--- config.mk ---
export PLATFORM = ihp-sg13g2
export DESIGN_NAME = alu_operand_stage
export DESIGN_NICKNAME = d
export VERILOG_FILES = /design/src/rtl/alu_pkg.sv /design/src/rtl/alu_fwd_mux.sv /design/src/rtl/alu_operand_stage.sv
export SDC_FILE = /design/constraint.sdc
export NUM_CORES = 1
export LEC_CHECK = 0
export BUFFER_PORTS_ARGS = -buffer_cell sg13g2_buf_4
export CORE_MARGIN = 22
export CORE_UTILIZATION = 47
export DETAILED_ROUTE_END_ITERATION = 10
export PLACE_DENSITY = 0.89
export RECOVER_POWER = 50
export SETUP_SLACK_MARGIN = 0.5
export SLEW_MARGIN = 20
export SYNTH_ARGS = -nofsm -noshare
export SYNTH_HDL_FRONTEND = slang
export SYNTH_SLANG_ARGS = --single-unit
--- constraint.sdc ---
create_clock -name clk -period 1.1 [get_ports clk]
set_input_delay 0.055 -clock clk [delete_from_list [all_inputs] [get_ports clk]]
set_output_delay 0.055 -clock clk [all_outputs]
set_load 0.05 [all_outputs]
--- src/rtl/alu_pkg.sv ---
// Shared definitions for the ALU operand stage: control codes, forward-select
// encoding and default widths.
package alu_pkg;
   localparam int XLEN   = 32;
   localparam int REG_AW = 5;

   localparam logic [3:0] ALU_CTRL_AND = 4'b0000;
   localparam logic [3:0] ALU_CTRL_OR  = 4'b0001;
   localparam logic [3:0] ALU_CTRL_ADD = 4'b0010;
   localparam logic [3:0] ALU_CTRL_SUB = 4'b0110;
   localparam logic [3:0] ALU_CTRL_NOR = 4'b1100;
   localparam logic [3:0] ALU_CTRL_SLT = 4'b0111;

   typedef enum logic [1:0] {
      FWD_NONE = 2'd0,
      FWD_EXM  = 2'd1,
      FWD_MWB  = 2'd2
   } fwd_sel_t;
endpackage

--- src/rtl/alu_fwd_mux.sv ---
// Per-operand forwarding mux: EX/MEM beats MEM/WB, x0 is never forwarded.
// The select is exposed only when ALU_OPSTAGE_PERF_EN is defined.
module alu_fwd_mux
   import alu_pkg::*;
#(
   parameter int XLEN   = alu_pkg::XLEN,
   parameter int REG_AW = alu_pkg::REG_AW
) (
   input  logic [REG_AW-1:0] rs_addr,
   input  logic [XLEN-1:0]   rs_data,
   input  logic [REG_AW-1:0] exm_rd,
   input  logic              exm_reg_write,
   input  logic [XLEN-1:0]   exm_result,
   input  logic [REG_AW-1:0] mwb_rd,
   input  logic              mwb_reg_write,
   input  logic [XLEN-1:0]   mwb_data,
`ifdef ALU_OPSTAGE_PERF_EN
   output fwd_sel_t          sel,
`endif
   output logic [XLEN-1:0]   data
);
   fwd_sel_t sel_int;

   always_comb begin
      sel_int = FWD_NONE;
      if (exm_reg_write && (exm_rd != '0) && (exm_rd == rs_addr))
         sel_int = FWD_EXM;
      else if (mwb_reg_write && (mwb_rd != '0) && (mwb_rd == rs_addr))
         sel_int = FWD_MWB;
   end

   always_comb begin
      case (sel_int)
         FWD_EXM: data = exm_result;
         FWD_MWB: data = mwb_data;
         default: data = rs_data;
      endcase
   end

`ifdef ALU_OPSTAGE_PERF_EN
   assign sel = sel_int;
`endif
endmodule

--- src/rtl/alu_operand_stage.sv ---
// ID/EX register for the ALU with operand forwarding and load-use detection.
// Optional ALU_OPSTAGE_PERF_EN adds forward/stall performance counters.
module alu_operand_stage
   import alu_pkg::*;
#(
   parameter int XLEN   = alu_pkg::XLEN,
   parameter int REG_AW = alu_pkg::REG_AW
) (
   input  logic              clk,
   input  logic              rst,
   input  logic              stall_i,
   input  logic              flush_i,
   input  logic              id_valid,
   input  logic [REG_AW-1:0] id_rs1_addr,
   input  logic [REG_AW-1:0] id_rs2_addr,
   input  logic [XLEN-1:0]   id_rs1_data,
   input  logic [XLEN-1:0]   id_rs2_data,
   input  logic [XLEN-1:0]   id_imm,
   input  logic              id_alu_src,
   input  logic [3:0]        id_alu_ctrl,
   input  logic [REG_AW-1:0] id_rd_addr,
   input  logic              id_reg_write,
   input  logic              id_mem_read,
   input  logic [REG_AW-1:0] exm_rd,
   input  logic              exm_reg_write,
   input  logic [XLEN-1:0]   exm_result,
   input  logic [REG_AW-1:0] mwb_rd,
   input  logic              mwb_reg_write,
   input  logic [XLEN-1:0]   mwb_data,
   output logic              ex_valid,
   output logic [XLEN-1:0]   src1,
   output logic [XLEN-1:0]   src2,
   output logic [3:0]        ALU_control,
   output logic [XLEN-1:0]   ex_store_data,
   output logic [REG_AW-1:0] ex_rd,
   output logic              ex_reg_write,
   output logic              ex_mem_read,
`ifdef ALU_OPSTAGE_PERF_EN
   output logic [31:0]       perf_fwd_cnt,
   output logic [31:0]       perf_stall_cnt,
`endif
   output logic              load_use_stall
);
   localparam int NUM_OPS = 2;

   logic [NUM_OPS-1:0][REG_AW-1:0] rs_addr_q;
   logic [NUM_OPS-1:0][XLEN-1:0]   rs_data_q;
   logic [NUM_OPS-1:0][XLEN-1:0]   fwd_data;
   logic [XLEN-1:0]                imm_q;
   logic                           alu_src_q;
   logic                           bubble;

   assign load_use_stall = !rst && !flush_i && id_valid && ex_valid && ex_mem_read &&
                           (ex_rd != '0) && ((ex_rd == id_rs1_addr) || (ex_rd == id_rs2_addr));

   // An invalid decode slot is loaded exactly like a bubble so no enable leaks through.
   assign bubble = flush_i || (!stall_i && (load_use_stall || !id_valid));

   always_ff @(posedge clk) begin
      if (rst) begin
         ex_valid     <= 1'b0;
         rs_addr_q    <= '0;
         rs_data_q    <= '0;
         imm_q        <= '0;
         alu_src_q    <= 1'b0;
         ALU_control  <= ALU_CTRL_AND;
         ex_rd        <= '0;
         ex_reg_write <= 1'b0;
         ex_mem_read  <= 1'b0;
      end else if (bubble) begin
         ex_valid     <= 1'b0;
         rs_addr_q    <= '0;
         rs_data_q    <= '0;
         imm_q        <= '0;
         alu_src_q    <= 1'b0;
         ALU_control  <= ALU_CTRL_ADD;
         ex_rd        <= '0;
         ex_reg_write <= 1'b0;
         ex_mem_read  <= 1'b0;
      end else if (!stall_i) begin
         ex_valid     <= 1'b1;
         rs_addr_q    <= {id_rs2_addr, id_rs1_addr};
         rs_data_q    <= {id_rs2_data, id_rs1_data};
         imm_q        <= id_imm;
         alu_src_q    <= id_alu_src;
         ALU_control  <= id_alu_ctrl;
         ex_rd        <= id_rd_addr;
         ex_reg_write <= id_reg_write;
         ex_mem_read  <= id_mem_read;
      end
   end

`ifdef ALU_OPSTAGE_PERF_EN
   fwd_sel_t [NUM_OPS-1:0] fwd_sel;
`endif

   for (genvar i = 0; i < NUM_OPS; i++) begin : g_fwd
      alu_fwd_mux #(.XLEN(XLEN), .REG_AW(REG_AW)) u_fwd (
         .rs_addr       (rs_addr_q[i]),
         .rs_data       (rs_data_q[i]),
         .exm_rd        (exm_rd),
         .exm_reg_write (exm_reg_write),
         .exm_result    (exm_result),
         .mwb_rd        (mwb_rd),
         .mwb_reg_write (mwb_reg_write),
         .mwb_data      (mwb_data),
`ifdef ALU_OPSTAGE_PERF_EN
         .sel           (fwd_sel[i]),
`endif
         .data          (fwd_data[i])
      );
   end

   assign src1          = fwd_data[0];
   assign src2          = alu_src_q ? imm_q : fwd_data[1];
   assign ex_store_data = fwd_data[1];

`ifdef ALU_OPSTAGE_PERF_EN
   logic fwd_any;
   assign fwd_any = (fwd_sel[0] != FWD_NONE) || (fwd_sel[1] != FWD_NONE);

   always_ff @(posedge clk) begin
      if (rst) begin
         perf_fwd_cnt   <= '0;
         perf_stall_cnt <= '0;
      end else if (!stall_i) begin
         if (ex_valid && fwd_any) perf_fwd_cnt <= perf_fwd_cnt + 32'd1;
         if (load_use_stall)      perf_stall_cnt <= perf_stall_cnt + 32'd1;
      end
   end
`endif
endmodule

==> impl_metrics.env, run 1 <==
export IMPL_path_cells="xor2_1 > buf_2 > nor4_2 > nand2_2 > buf_4 > buf_8 > buf_8 > a221oi_1 > buf_2 > o21ai_1 > buf_4"
export IMPL_netlist_top_cell_by_area="dfrbpq_1"
export IMPL_powerDensity_nw_per_um2=543
export IMPL_cts_buffers=49
export IMPL_endpoint_kind="output port"
export IMPL_grt_busiest_layer="Metal2"
export IMPL_ys_top_cells_by_area="dfrbpq_1, o21ai_1, mux2_1, nand2_1, nand2b_1"
export IMPL_num_io_pins=308
export IMPL_wire_per_inst_um=47.1
export IMPL_via_count=12800
export IMPL_finalHoldViolations=0
export IMPL_crit_buf_inv=6
export IMPL_syn_area_per_cell_um2=15.0
export IMPL_grt_pass1_wl_um=95800
export IMPL_overflow=0
export IMPL_wl_metal3_um=28800
export IMPL_rsz0062_at_grt="yes"
export IMPL_cts_num_sinks=119
export IMPL_drt_iter0_markers=1700
export IMPL_synthesis_area_um2=13900
export IMPL_die_w_um=216
export IMPL_start_util_pct=47.6
export IMPL_fmax_mhz=486
export IMPL_wl_metal4_um=18500
export IMPL_reg2reg_depth=12
export IMPL_diodes=0
export IMPL_grt_max_degree=17
export IMPL_cp_depth=11
export IMPL_root_buffer="buf_8"
export IMPL_drc=0
export IMPL_timing_max_cap_violations=0
export IMPL_grtUsagemetal3_pct=23.4
export IMPL_fanout_violations=1
export IMPL_taps=0
export IMPL_dp_hpwl_um=38500
export IMPL_port_buffer_count=307
export IMPL_drive_gt1_share_pct=35.4
export IMPL_syn_to_final_growth_pct=102
export IMPL_netlist_instances=927
export IMPL_fin_util_pct=96.4
export IMPL_cts_path_max_buffers=3
export IMPL_antenna_found_initial=0
export IMPL_outcome="finished, violations left"
export IMPL_critical_path_max_stage_delay_ns=0.24
export IMPL_cp_start_kind="register"
export IMPL_dieArea_um2=46600
export IMPL_routed_wl_um=82100
export IMPL_period_share_pct=187
export IMPL_core_area_um2=29100
export IMPL_grtUsagemetal2_pct=51.2
export IMPL_ys_ff_latch=119
export IMPL_cp_required_ns=1.04
export IMPL_ys_seq_area_share_pct=42.0
export IMPL_timing_worst_setup_path_type="reg2out"
export IMPL_worst_pin_slew_ns=0.395
export IMPL_htreeDepth=5
export IMPL_cp_max_fo=5
export IMPL_synth_top_flop_cell="dfrbpq_1"
export IMPL_worst_slack_ns=-0.958
export IMPL_critPathSlowestCell="nor4_2"
export IMPL_fp_row_count=45
export IMPL_gp_congestion=0.590
export IMPL_leakagePower_uw=0.542
export IMPL_min_path_type="in2reg"
export IMPL_cts_tree="done"
export IMPL_grtUsageTotal_pct=19.3
export IMPL_grt_metal4_usage_pct=6.62
export IMPL_violations="max-fanout violations, negative setup slack"
export IMPL_clkTransAtPathRegs_ns=0.03
export IMPL_slew_headroom_pct=84.3
export IMPL_fp_dieH_um=216
export IMPL_setup_tns_ns=-146.44
export IMPL_first_global_vias=11100
export IMPL_holdPathStages=5
export IMPL_viasPerCell=7.33
export IMPL_firstDrtPassIters=5
export IMPL_fin_skew_ns=0.0102
export IMPL_crit_arrival_ns=2.00
export IMPL_synth_distinct_cells=29
export IMPL_preCtsSetupSlack_ns=-0.361
export IMPL_ys_warn_count=1
export IMPL_metal2_length_um=34400
export IMPL_antenna_left=0
export IMPL_synth_top_area_share_pct=42.0
export IMPL_drv_slew=0
export IMPL_ir_drop_mv=35.4
export IMPL_nets=1934
export IMPL_min_period_ns=2.06
export IMPL_clock_latency_ns=0.38
export IMPL_setup_viol=216
export IMPL_path_delay_family="buffers and inverters"
[worst register-to-register path, delay by kind of cell, from the launching register on]
| family | cells | stage delay (ns) |
|---|---|---|
| DFF | 1 | 0.20 |
| buffers and inverters | 8 | 0.70 |
| and+or+nand+nor | 1 | 0.20 |
| AOI/OAI and AO/OA | 3 | 0.49 |
[stage by stage]
stage / hold WS, ns / std cells / cell area [µm²] / total power [µW]
6_report: 0.103 / 1744 / 28100 / 15300
5_1_grt: 0.0759 / 1744 / 28100 / 15400
3_3_place_gp: 0.223 / 1472 / 21000 / 7680
3_5_place_dp: 0.232 / 1473 / 21000 / 7720
2_1_floorplan: 0.142 / 1045 / 15500 / 6890
4_1_cts: 0.0293 / 1710 / 27100 / 14400
[report_power, final]
part           switching, µW  internal (µW)
logic                   1250           1420
clock network           2210           4360
registers               51.9           5970
[routing by layer]
layer	part of all wire [%]	vias up
Metal1	-	4785
Metal2	42	6115
Metal3	35	1807
Metal4	23	85
Metal5	0.46	-
[registers in the layout (all words and copies together) (netlist names)]
signal	cells
ex_valid	1
rs_data_q	64
ex_mem_read	1
ex_rd	5
imm_q	32
ALU_control	4
alu_src_q	1
rs_addr_q	10
ex_reg_write	1
[layout by cell type, fill, tap and decap left out, types with 4 or more instances in the layout]
cell,instances
buf_8,171
dlygate4sd3_1,120
a22oi_1,19
dfrbpq_2,16
and3_1,24
inv_1,55
tiehi,119
a21o_1,9
nand2b_1,117
a221oi_1,27
nor4_1,4
xor2_1,24
mux2_2,42
or2_1,4
nand2_1,154
o21ai_1,166
buf_1,134
nor4_2,10
dfrbpq_1,103
a21oi_2,23
buf_4,226
buf_2,57
nor2_1,4
mux2_1,31
xnor2_1,5
buf_16,65
[path summary, 6_finish.rpt]
| path | from | endpoint | slack [ns] |
|---|---|---|---|
| hold reg to reg | rs_data_q[59]$_SDFFE_PP0N_ | rs_data_q[59]$_SDFFE_PP0N_ | 0.30 |
| setup / recovery | rs_addr_q[8]$_SDFFE_PP0N_ | src2[18] | -0.96 |
| hold / removal | stall_i | imm_q[31]$_SDFFE_PP0N_ | 0.10 |
| setup reg to reg | ex_rd[3]$_SDFFE_PP0N_ | rs_addr_q[2]$_SDFFE_PP0N_ | -0.65 |
[Yosys cell counts (19+ instances only)]
master / instances
nand2_1: 154
and3_1: 24
nand2b_1: 117
dfrbpq_1: 119
a221oi_1: 27
buf_1: 58
mux2_1: 73
a22oi_1: 19
o21ai_1: 166
xor2_1: 24
inv_1: 47
a21oi_1: 23
[layout make-up]
type	instances	area [µm²]
inverter	47	261
tie	119	864
fill	346	1050
sequential	119	5860
clock buffer	51	1520
multi-input combinational	677	7350
clock inverter	9	49.0
timing repair buffer	722	12200
[what timing repair did]
action                     in CTS  in global routing
gates resized for setup       233                 62
pin swaps                      63                 63
hold buffers                  120                  0
setup endpoints to repair     228                228
hold endpoints to repair      118                  0
setup buffers                  57                 34
[cell families (layout without fill, tap and decap cells)]
kind of cell,Yosys count,count (layout),synth area share (%)
and+or+nand+nor,331,331,20.6
AOI/OAI and AO/OA,244,244,17.5
buffers and inverters,130,829,7.30
DFF,119,119,42.0
muxes,73,73,9.54
xor gates and xnor gates,29,29,3.03
other,1,119,0.0523
No activity file was read; power rests on OpenSTA's default activity.
==> inputs of run 2 (changes only) <==
==> constraint.sdc (replaced) <==
create_clock -name clk -period 1.1 [get_ports clk]
set_input_delay 0.11 -clock clk [delete_from_list [all_inputs] [get_ports clk]]
set_output_delay 0.11 -clock clk [all_outputs]
set_load 0.05 [all_outputs]
==> run 2 against run 1 <==
  * The run still ends with max-fanout violations, negative setup slack unresolved
  * Setup slack worse by 0.046 ns
  * Clock skew is 0.0027 ns lower
  * Count of clock-buffer cells in the layout is 1 higher
  * Via count is 4.0% lower
  * Combinational power is 6% lower
  * Final cell count is 1.0% lower
  * Utilization is 2.7 points lower
  * Critical path type unchanged
  * Largest cell class unchanged
  * Highest routed layer unchanged
==> impl_metrics.env, run 2 (synthesis gave the netlist of run 1 again) <==
export IMPL_layout_common_cells="buf_4, o21ai_1, buf_8, nand2_1, buf_1"
export IMPL_ir_drop_mv=15.8
export IMPL_timing_max_cap_violations=0
export IMPL_whs_ns=0.156
export IMPL_drc=0
export IMPL_htreeDepth=5
export IMPL_largest_register_ffs=64
export IMPL_die_w_um=216
export IMPL_cp_start_kind="register"
export IMPL_drv_slew=0
export IMPL_instances_no_fill=1726
export IMPL_cts_path_max_buffers=3
export IMPL_root_buffer="buf_8"
export IMPL_timing_worst_setup_path_type="reg2out"
export IMPL_via_count=12300
export IMPL_fp_dieH_um=216
export IMPL_fanout_violations=1
export IMPL_grt_pass1_wl_um=90300
export IMPL_start_util_pct=47.6
export IMPL_firstDrtPassIters=5
export IMPL_syn_to_final_growth_pct=96.7
export IMPL_rsz0062_at_grt="yes"
export IMPL_setup_viol=216
export IMPL_crit_arrival_ns=1.99
export IMPL_fp_row_count=45
export IMPL_overflow=0
export IMPL_fin_skew_ns=0.00749
export IMPL_viasPerCell=7.11
export IMPL_dp_cells=1479
export IMPL_worst_pin_slew_ns=0.410
export IMPL_finish_instance_area_um2=27300
export IMPL_clock_latency_ns=0.38
export IMPL_antenna_found_initial=0
export IMPL_layout_commonest_cell="buf_4"
export IMPL_dieArea_um2=46600
export IMPL_cp_required_ns=0.99
export IMPL_grt_max_degree=17
export IMPL_wire_per_inst_um=44.2
export IMPL_port_buffer_count=307
export IMPL_worst_slack_ns=-1.00
export IMPL_num_io_pins=308
export IMPL_drt_iter0_markers=1827
export IMPL_cts_tree="done"
export IMPL_period_share_pct=191
export IMPL_cts_num_sinks=119
export IMPL_grtUsageTotal_pct=18.1
export IMPL_gp_congestion=0.590
export IMPL_cp_max_fo=8
export IMPL_first_global_vias=10500
export IMPL_leakagePower_uw=0.539
export IMPL_drive_gt1_share_pct=35.0
export IMPL_cts_buffers=49
export IMPL_top_register="rs_data_q"
export IMPL_endpoint_kind="output port"
export IMPL_powerDensity_nw_per_um2=548
export IMPL_antenna_left=0
export IMPL_min_path_type="in2reg"
export IMPL_preCtsSetupSlack_ns=-0.434
export IMPL_core_area_um2=29100
export IMPL_diodes=0
export IMPL_routed_wl_um=76400
export IMPL_finalHoldViolations=0
export IMPL_nets=1915
export IMPL_largest_registers="rs_data_q (64), imm_q (32), rs_addr_q (10)"
export IMPL_outcome="finished, violations left"
export IMPL_slew_headroom_pct=83.7
export IMPL_violations="max-fanout violations, negative setup slack"
export IMPL_min_period_ns=2.10
export IMPL_clkTransAtPathRegs_ns=0.03
export IMPL_taps=0
export IMPL_placed_area_um2=21000
export IMPL_fmax_mhz=475
export IMPL_dp_hpwl_um=38700
[run 2: cell count changes in the layout (fill, tap and decap cells not counted), sizes merged]
cell	change
buf	-17
dlygate4sd3	-1
[run 2: where the power goes]
group | internal (µW) | total, µW | switching [µW]
Combinational | 1320 | 2510 | 1180
Sequential | 5980 | 6030 | 52.4
Clock | 4370 | 6420 | 2050
Total | 11700 | 15000 | 3290
[run 2: stage by stage]
stage | TNS, ns | utilization (%) | total power, µW
2_1_floorplan | -30.01 | - | 6890
3_3_place_gp | -38.97 | 72.0 | 7670
3_5_place_dp | -46.12 | 72.1 | 7710
4_1_cts | -95.61 | 90.5 | 14300
5_1_grt | -153.98 | 93.7 | 15200
6_report | -144.28 | 93.7 | 15000
[run 2: what timing repair did]
| item | 4_1_cts | 5_1_grt |
|---|---|---|
| setup buffers | 33 | 34 |
| pin swaps | 31 | 62 |
| gates cloned | 0 | 0 |
| gates resized for setup | 164 | 87 |
| hold buffers | 119 | 0 |
| endpoints found under the setup margin | 228 | 228 |
| endpoints found under the hold margin | 118 | 0 |
[run 2: path summary, 6_finish.rpt]
| check | slack, ns | end | from | cells past startpoint |
|---|---|---|---|---|
| max | -1.00 | src1[25] | rs_addr_q[2]$_SDFFE_PP0N_ | 8 |
| min | 0.16 | ALU_control[1]$_SDFFE_PP0P_ | flush_i | 4 |
| max reg2reg | -0.58 | rs_data_q[46]$_SDFFE_PP0N_ | ex_rd[4]$_SDFFE_PP0N_ | 12 |
| min reg2reg | 0.28 | imm_q[20]$_SDFFE_PP0N_ | imm_q[20]$_SDFFE_PP0N_ | 2 |
[run 2: area by class of cell]
cell class	count	area (µm²)
inverters	47	261
tie cells	119	864
fillers	544	1830
clock inverters	9	49.0
clock buffers	52	1530
multi-input cells	677	7340
flip-flops and latches	119	5860
repair buffers	703	11400
[run 2: metal layers]
metal	global-route usage, %	wire length (µm)	vias up
Metal2	49.2	33400	5811
Metal3	21.9	26100	1678
Metal4	5.34	16500	60
Metal1	-	-	4730
Metal5	0	291	-
[run 2: critical path, cell delays in order (launching register included)]
cell and delay [ns]:
dfrbpq_2 0.19, xor2_1 0.11, nor4_2 0.23, nand4_1 0.32, buf_8 0.22, buf_16 0.11, mux2_1 0.16, mux2_2 0.18
buf_8 0.10
==> inputs of run 3 (changes only) <==
- CORE_UTILIZATION: 47 -> 55
- PLACE_DENSITY: 0.89 -> 0.95
- clock period: 1.1 -> 2.6 ns (I/O delays scaled with it)
==> run 3 against run 2 <==
  * The run ends with max-fanout violations unresolved
  * Hold slack worse by 0.099 ns
  * Utilization shrank 6.1 points
  * Sequential cell count stayed put
  * Largest cell class is now multi-input combinational cells
  * Largest power group unchanged
  * Highest routed layer unchanged
==> impl_metrics.env, run 3 (synthesis gave the netlist of run 1 again) <==
export IMPL_root_buffer="buf_8"
export IMPL_diodes=0
export IMPL_endpoint_kind="output port"
export IMPL_fanout_violations=1
export IMPL_cp_depth=9
export IMPL_dp_hpwl_um=36700
export IMPL_cts_num_sinks=119
export IMPL_antenna_left=0
export IMPL_first_global_vias=8851
export IMPL_clkTransAtPathRegs_ns=0.03
export IMPL_top_register="rs_data_q"
export IMPL_ir_drop_mv=2.87
export IMPL_syn_to_final_growth_pct=54.9
export IMPL_critPathSlowestCell="dfrbpq_2"
export IMPL_via_count=9625
export IMPL_grt_max_degree=17
export IMPL_rsz0062_at_grt="yes"
export IMPL_path_cells="xor2_1 > buf_1 > buf_1 > buf_1 > nor4_1 > a22oi_1 > a22oi_1 > mux2_1 > buf_4"
export IMPL_cp_start_kind="register"
export IMPL_nets=1687
export IMPL_powerDensity_nw_per_um2=272
export IMPL_leakagePower_uw=0.425
export IMPL_wl_metal4_um=6310
export IMPL_period_share_pct=82.4
export IMPL_reg2reg_slack_ns=0.87
export IMPL_dieArea_um2=41200
export IMPL_firstDrtPassIters=5
export IMPL_port_buffer_count=307
export IMPL_whs_ns=0.0571
export IMPL_core_area_um2=24500
export IMPL_fp_dieH_um=203
export IMPL_largest_registers="rs_data_q (64), imm_q (32), rs_addr_q (10)"
export IMPL_timing_worst_setup_path_type="reg2out"
export IMPL_cp_max_fo=7
export IMPL_metal2_length_um=24700
export IMPL_taps=0
export IMPL_timing_rr_start="ex_rd[1]$_SDFFE_PP0N_"
export IMPL_crit_arrival_ns=1.88
export IMPL_instances_no_fill=1495
export IMPL_min_period_ns=2.14
export IMPL_fin_util_pct=87.6
export IMPL_crit_buf_inv=4
export IMPL_htreeDepth=5
export IMPL_crit_path_end="src2[0]"
export IMPL_outcome="finished, violations left"
export IMPL_fin_skew_ns=0.0111
export IMPL_wire_per_inst_um=34.9
export IMPL_path_delay_family="buffers and inverters"
export IMPL_postCtsHoldBufs=0
export IMPL_fp_row_count=41
export IMPL_grtUsageTotal_pct=15.2
export IMPL_gp_congestion=0.634
export IMPL_overflow=0
export IMPL_drive_gt1_share_pct=26.8
export IMPL_dp_cells=1386
export IMPL_slew_headroom_pct=81.6
export IMPL_layout_common_cells="buf_4, o21ai_1, nand2_1, buf_1, tiehi"
export IMPL_fmax_mhz=467
export IMPL_finalHoldViolations=0
export IMPL_die_w_um=203
export IMPL_setup_viol=0
export IMPL_r2r_end="rs_addr_q[4]$_SDFFE_PP0N_"
export IMPL_reg2reg_depth=7
export IMPL_routed_wl_um=52100
export IMPL_violations="max-fanout violations"
export IMPL_worst_slack_ns=0.459
export IMPL_grt_pass1_wl_um=69500
export IMPL_min_path_type="in2reg"
export IMPL_layout_commonest_cell="buf_4"
export IMPL_drv_slew=0
export IMPL_viasPerCell=6.44
export IMPL_cts_buffers=49
export IMPL_cts_path_max_buffers=3
export IMPL_cp_required_ns=2.34
export IMPL_timing_max_cap_violations=0
export IMPL_critical_path_startpoint="rs_addr_q[6]$_SDFFE_PP0N_"
export IMPL_clock_latency_ns=0.37
export IMPL_cpMostUsedCell="buf_1"
export IMPL_drt_iter0_markers=1005
export IMPL_start_util_pct=56.6
export IMPL_worst_pin_slew_ns=0.462
export IMPL_nFillCells=745
export IMPL_antenna_found_initial=0
export IMPL_num_io_pins=308
export IMPL_critical_path_max_stage_delay_ns=0.20
export IMPL_wl_metal3_um=21100
export IMPL_cts_tree="done"
export IMPL_largest_register_ffs=64
export IMPL_setup_tns_ns=0
export IMPL_preCtsSetupSlack_ns=0.562
export IMPL_drc=0
## run 3: cell count changes in the layout (fill, tap and decap cells not counted), moves of 15 or more
cell           delta
buf_8           -120
mux2_1           +41
buf_4            +68
a21oi_2          -20
mux2_2           -41
buf_1            +15
buf_16           -33
buf_2            -42
a21oi_1          +20
dlygate4sd3_1   -119
## run 3: tightest hold or removal path, cell delays in order
cell and delay [ns]:
buf_4 0.06, nand2b_1 0.04, o21ai_1 0.05
## run 3: worst min path at each step
stage | start | to | slack [ns] | depth (start not counted)
2_1_floorplan | imm_q[0]$_SDFFE_PP0N_ | imm_q[0]$_SDFFE_PP0N_ | 0.26 | 2
3_3_place_gp | rs_data_q[10]$_SDFFE_PP0N_ | rs_data_q[10]$_SDFFE_PP0N_ | 0.27 | 2
3_5_place_dp | rs_data_q[15]$_SDFFE_PP0N_ | rs_data_q[15]$_SDFFE_PP0N_ | 0.28 | 2
4_1_cts | id_rs2_data[22] | rs_data_q[54]$_SDFFE_PP0N_ | 0.04 | 3
5_1_grt | id_rs2_data[22] | rs_data_q[54]$_SDFFE_PP0N_ | 0.03 | 3
6_report | id_rs2_data[22] | rs_data_q[54]$_SDFFE_PP0N_ | 0.06 | 3
## run 3: final cells by class
class | count | area, µm² | area share, %
clock buffers | 49 | 1500 | 6.99
clock inverters | 9 | 49.0 | 0.228
inverters | 47 | 256 | 1.19
multi-input cells | 677 | 7110 | 33.1
flip-flops and latches | 119 | 5840 | 27.1
tie cells | 119 | 864 | 4.02
repair buffers | 475 | 5880 | 27.4
## run 3: power breakdown
part | switching [µW] | total, µW | internal, µW
logic | 368 | 692 | 324
registers | 18.9 | 2550 | 2530
clock network | 784 | 2620 | 1830
total | 1170 | 5850 | 4680
## run 3: through the flow
| step | power, µW | area, µm² |
|---|---|---|
| 6_report | 5850 | 21500 |
| 5_1_grt | 5970 | 21500 |
| 4_1_cts | 5790 | 21200 |
| 3_5_place_dp | 3190 | 19300 |
| 3_3_place_gp | 3180 | 19300 |
| 2_1_floorplan | 2870 | 14700 |
## run 3: routing by layer
metal   track usage [%]  vias up  share of wire [%]
Metal5                0        -              0.073
Metal4             2.06       15                 12
Metal3             22.1      800                 40
Metal2             38.6     4533                 47
Metal1                -     4277                  -
## run 3: what timing repair did
item                       CTS  global route
resized for setup           21            48
setup buffers               26            25
setup endpoints to repair   85            94
gates cloned                 0             0
pin swaps                   14            30
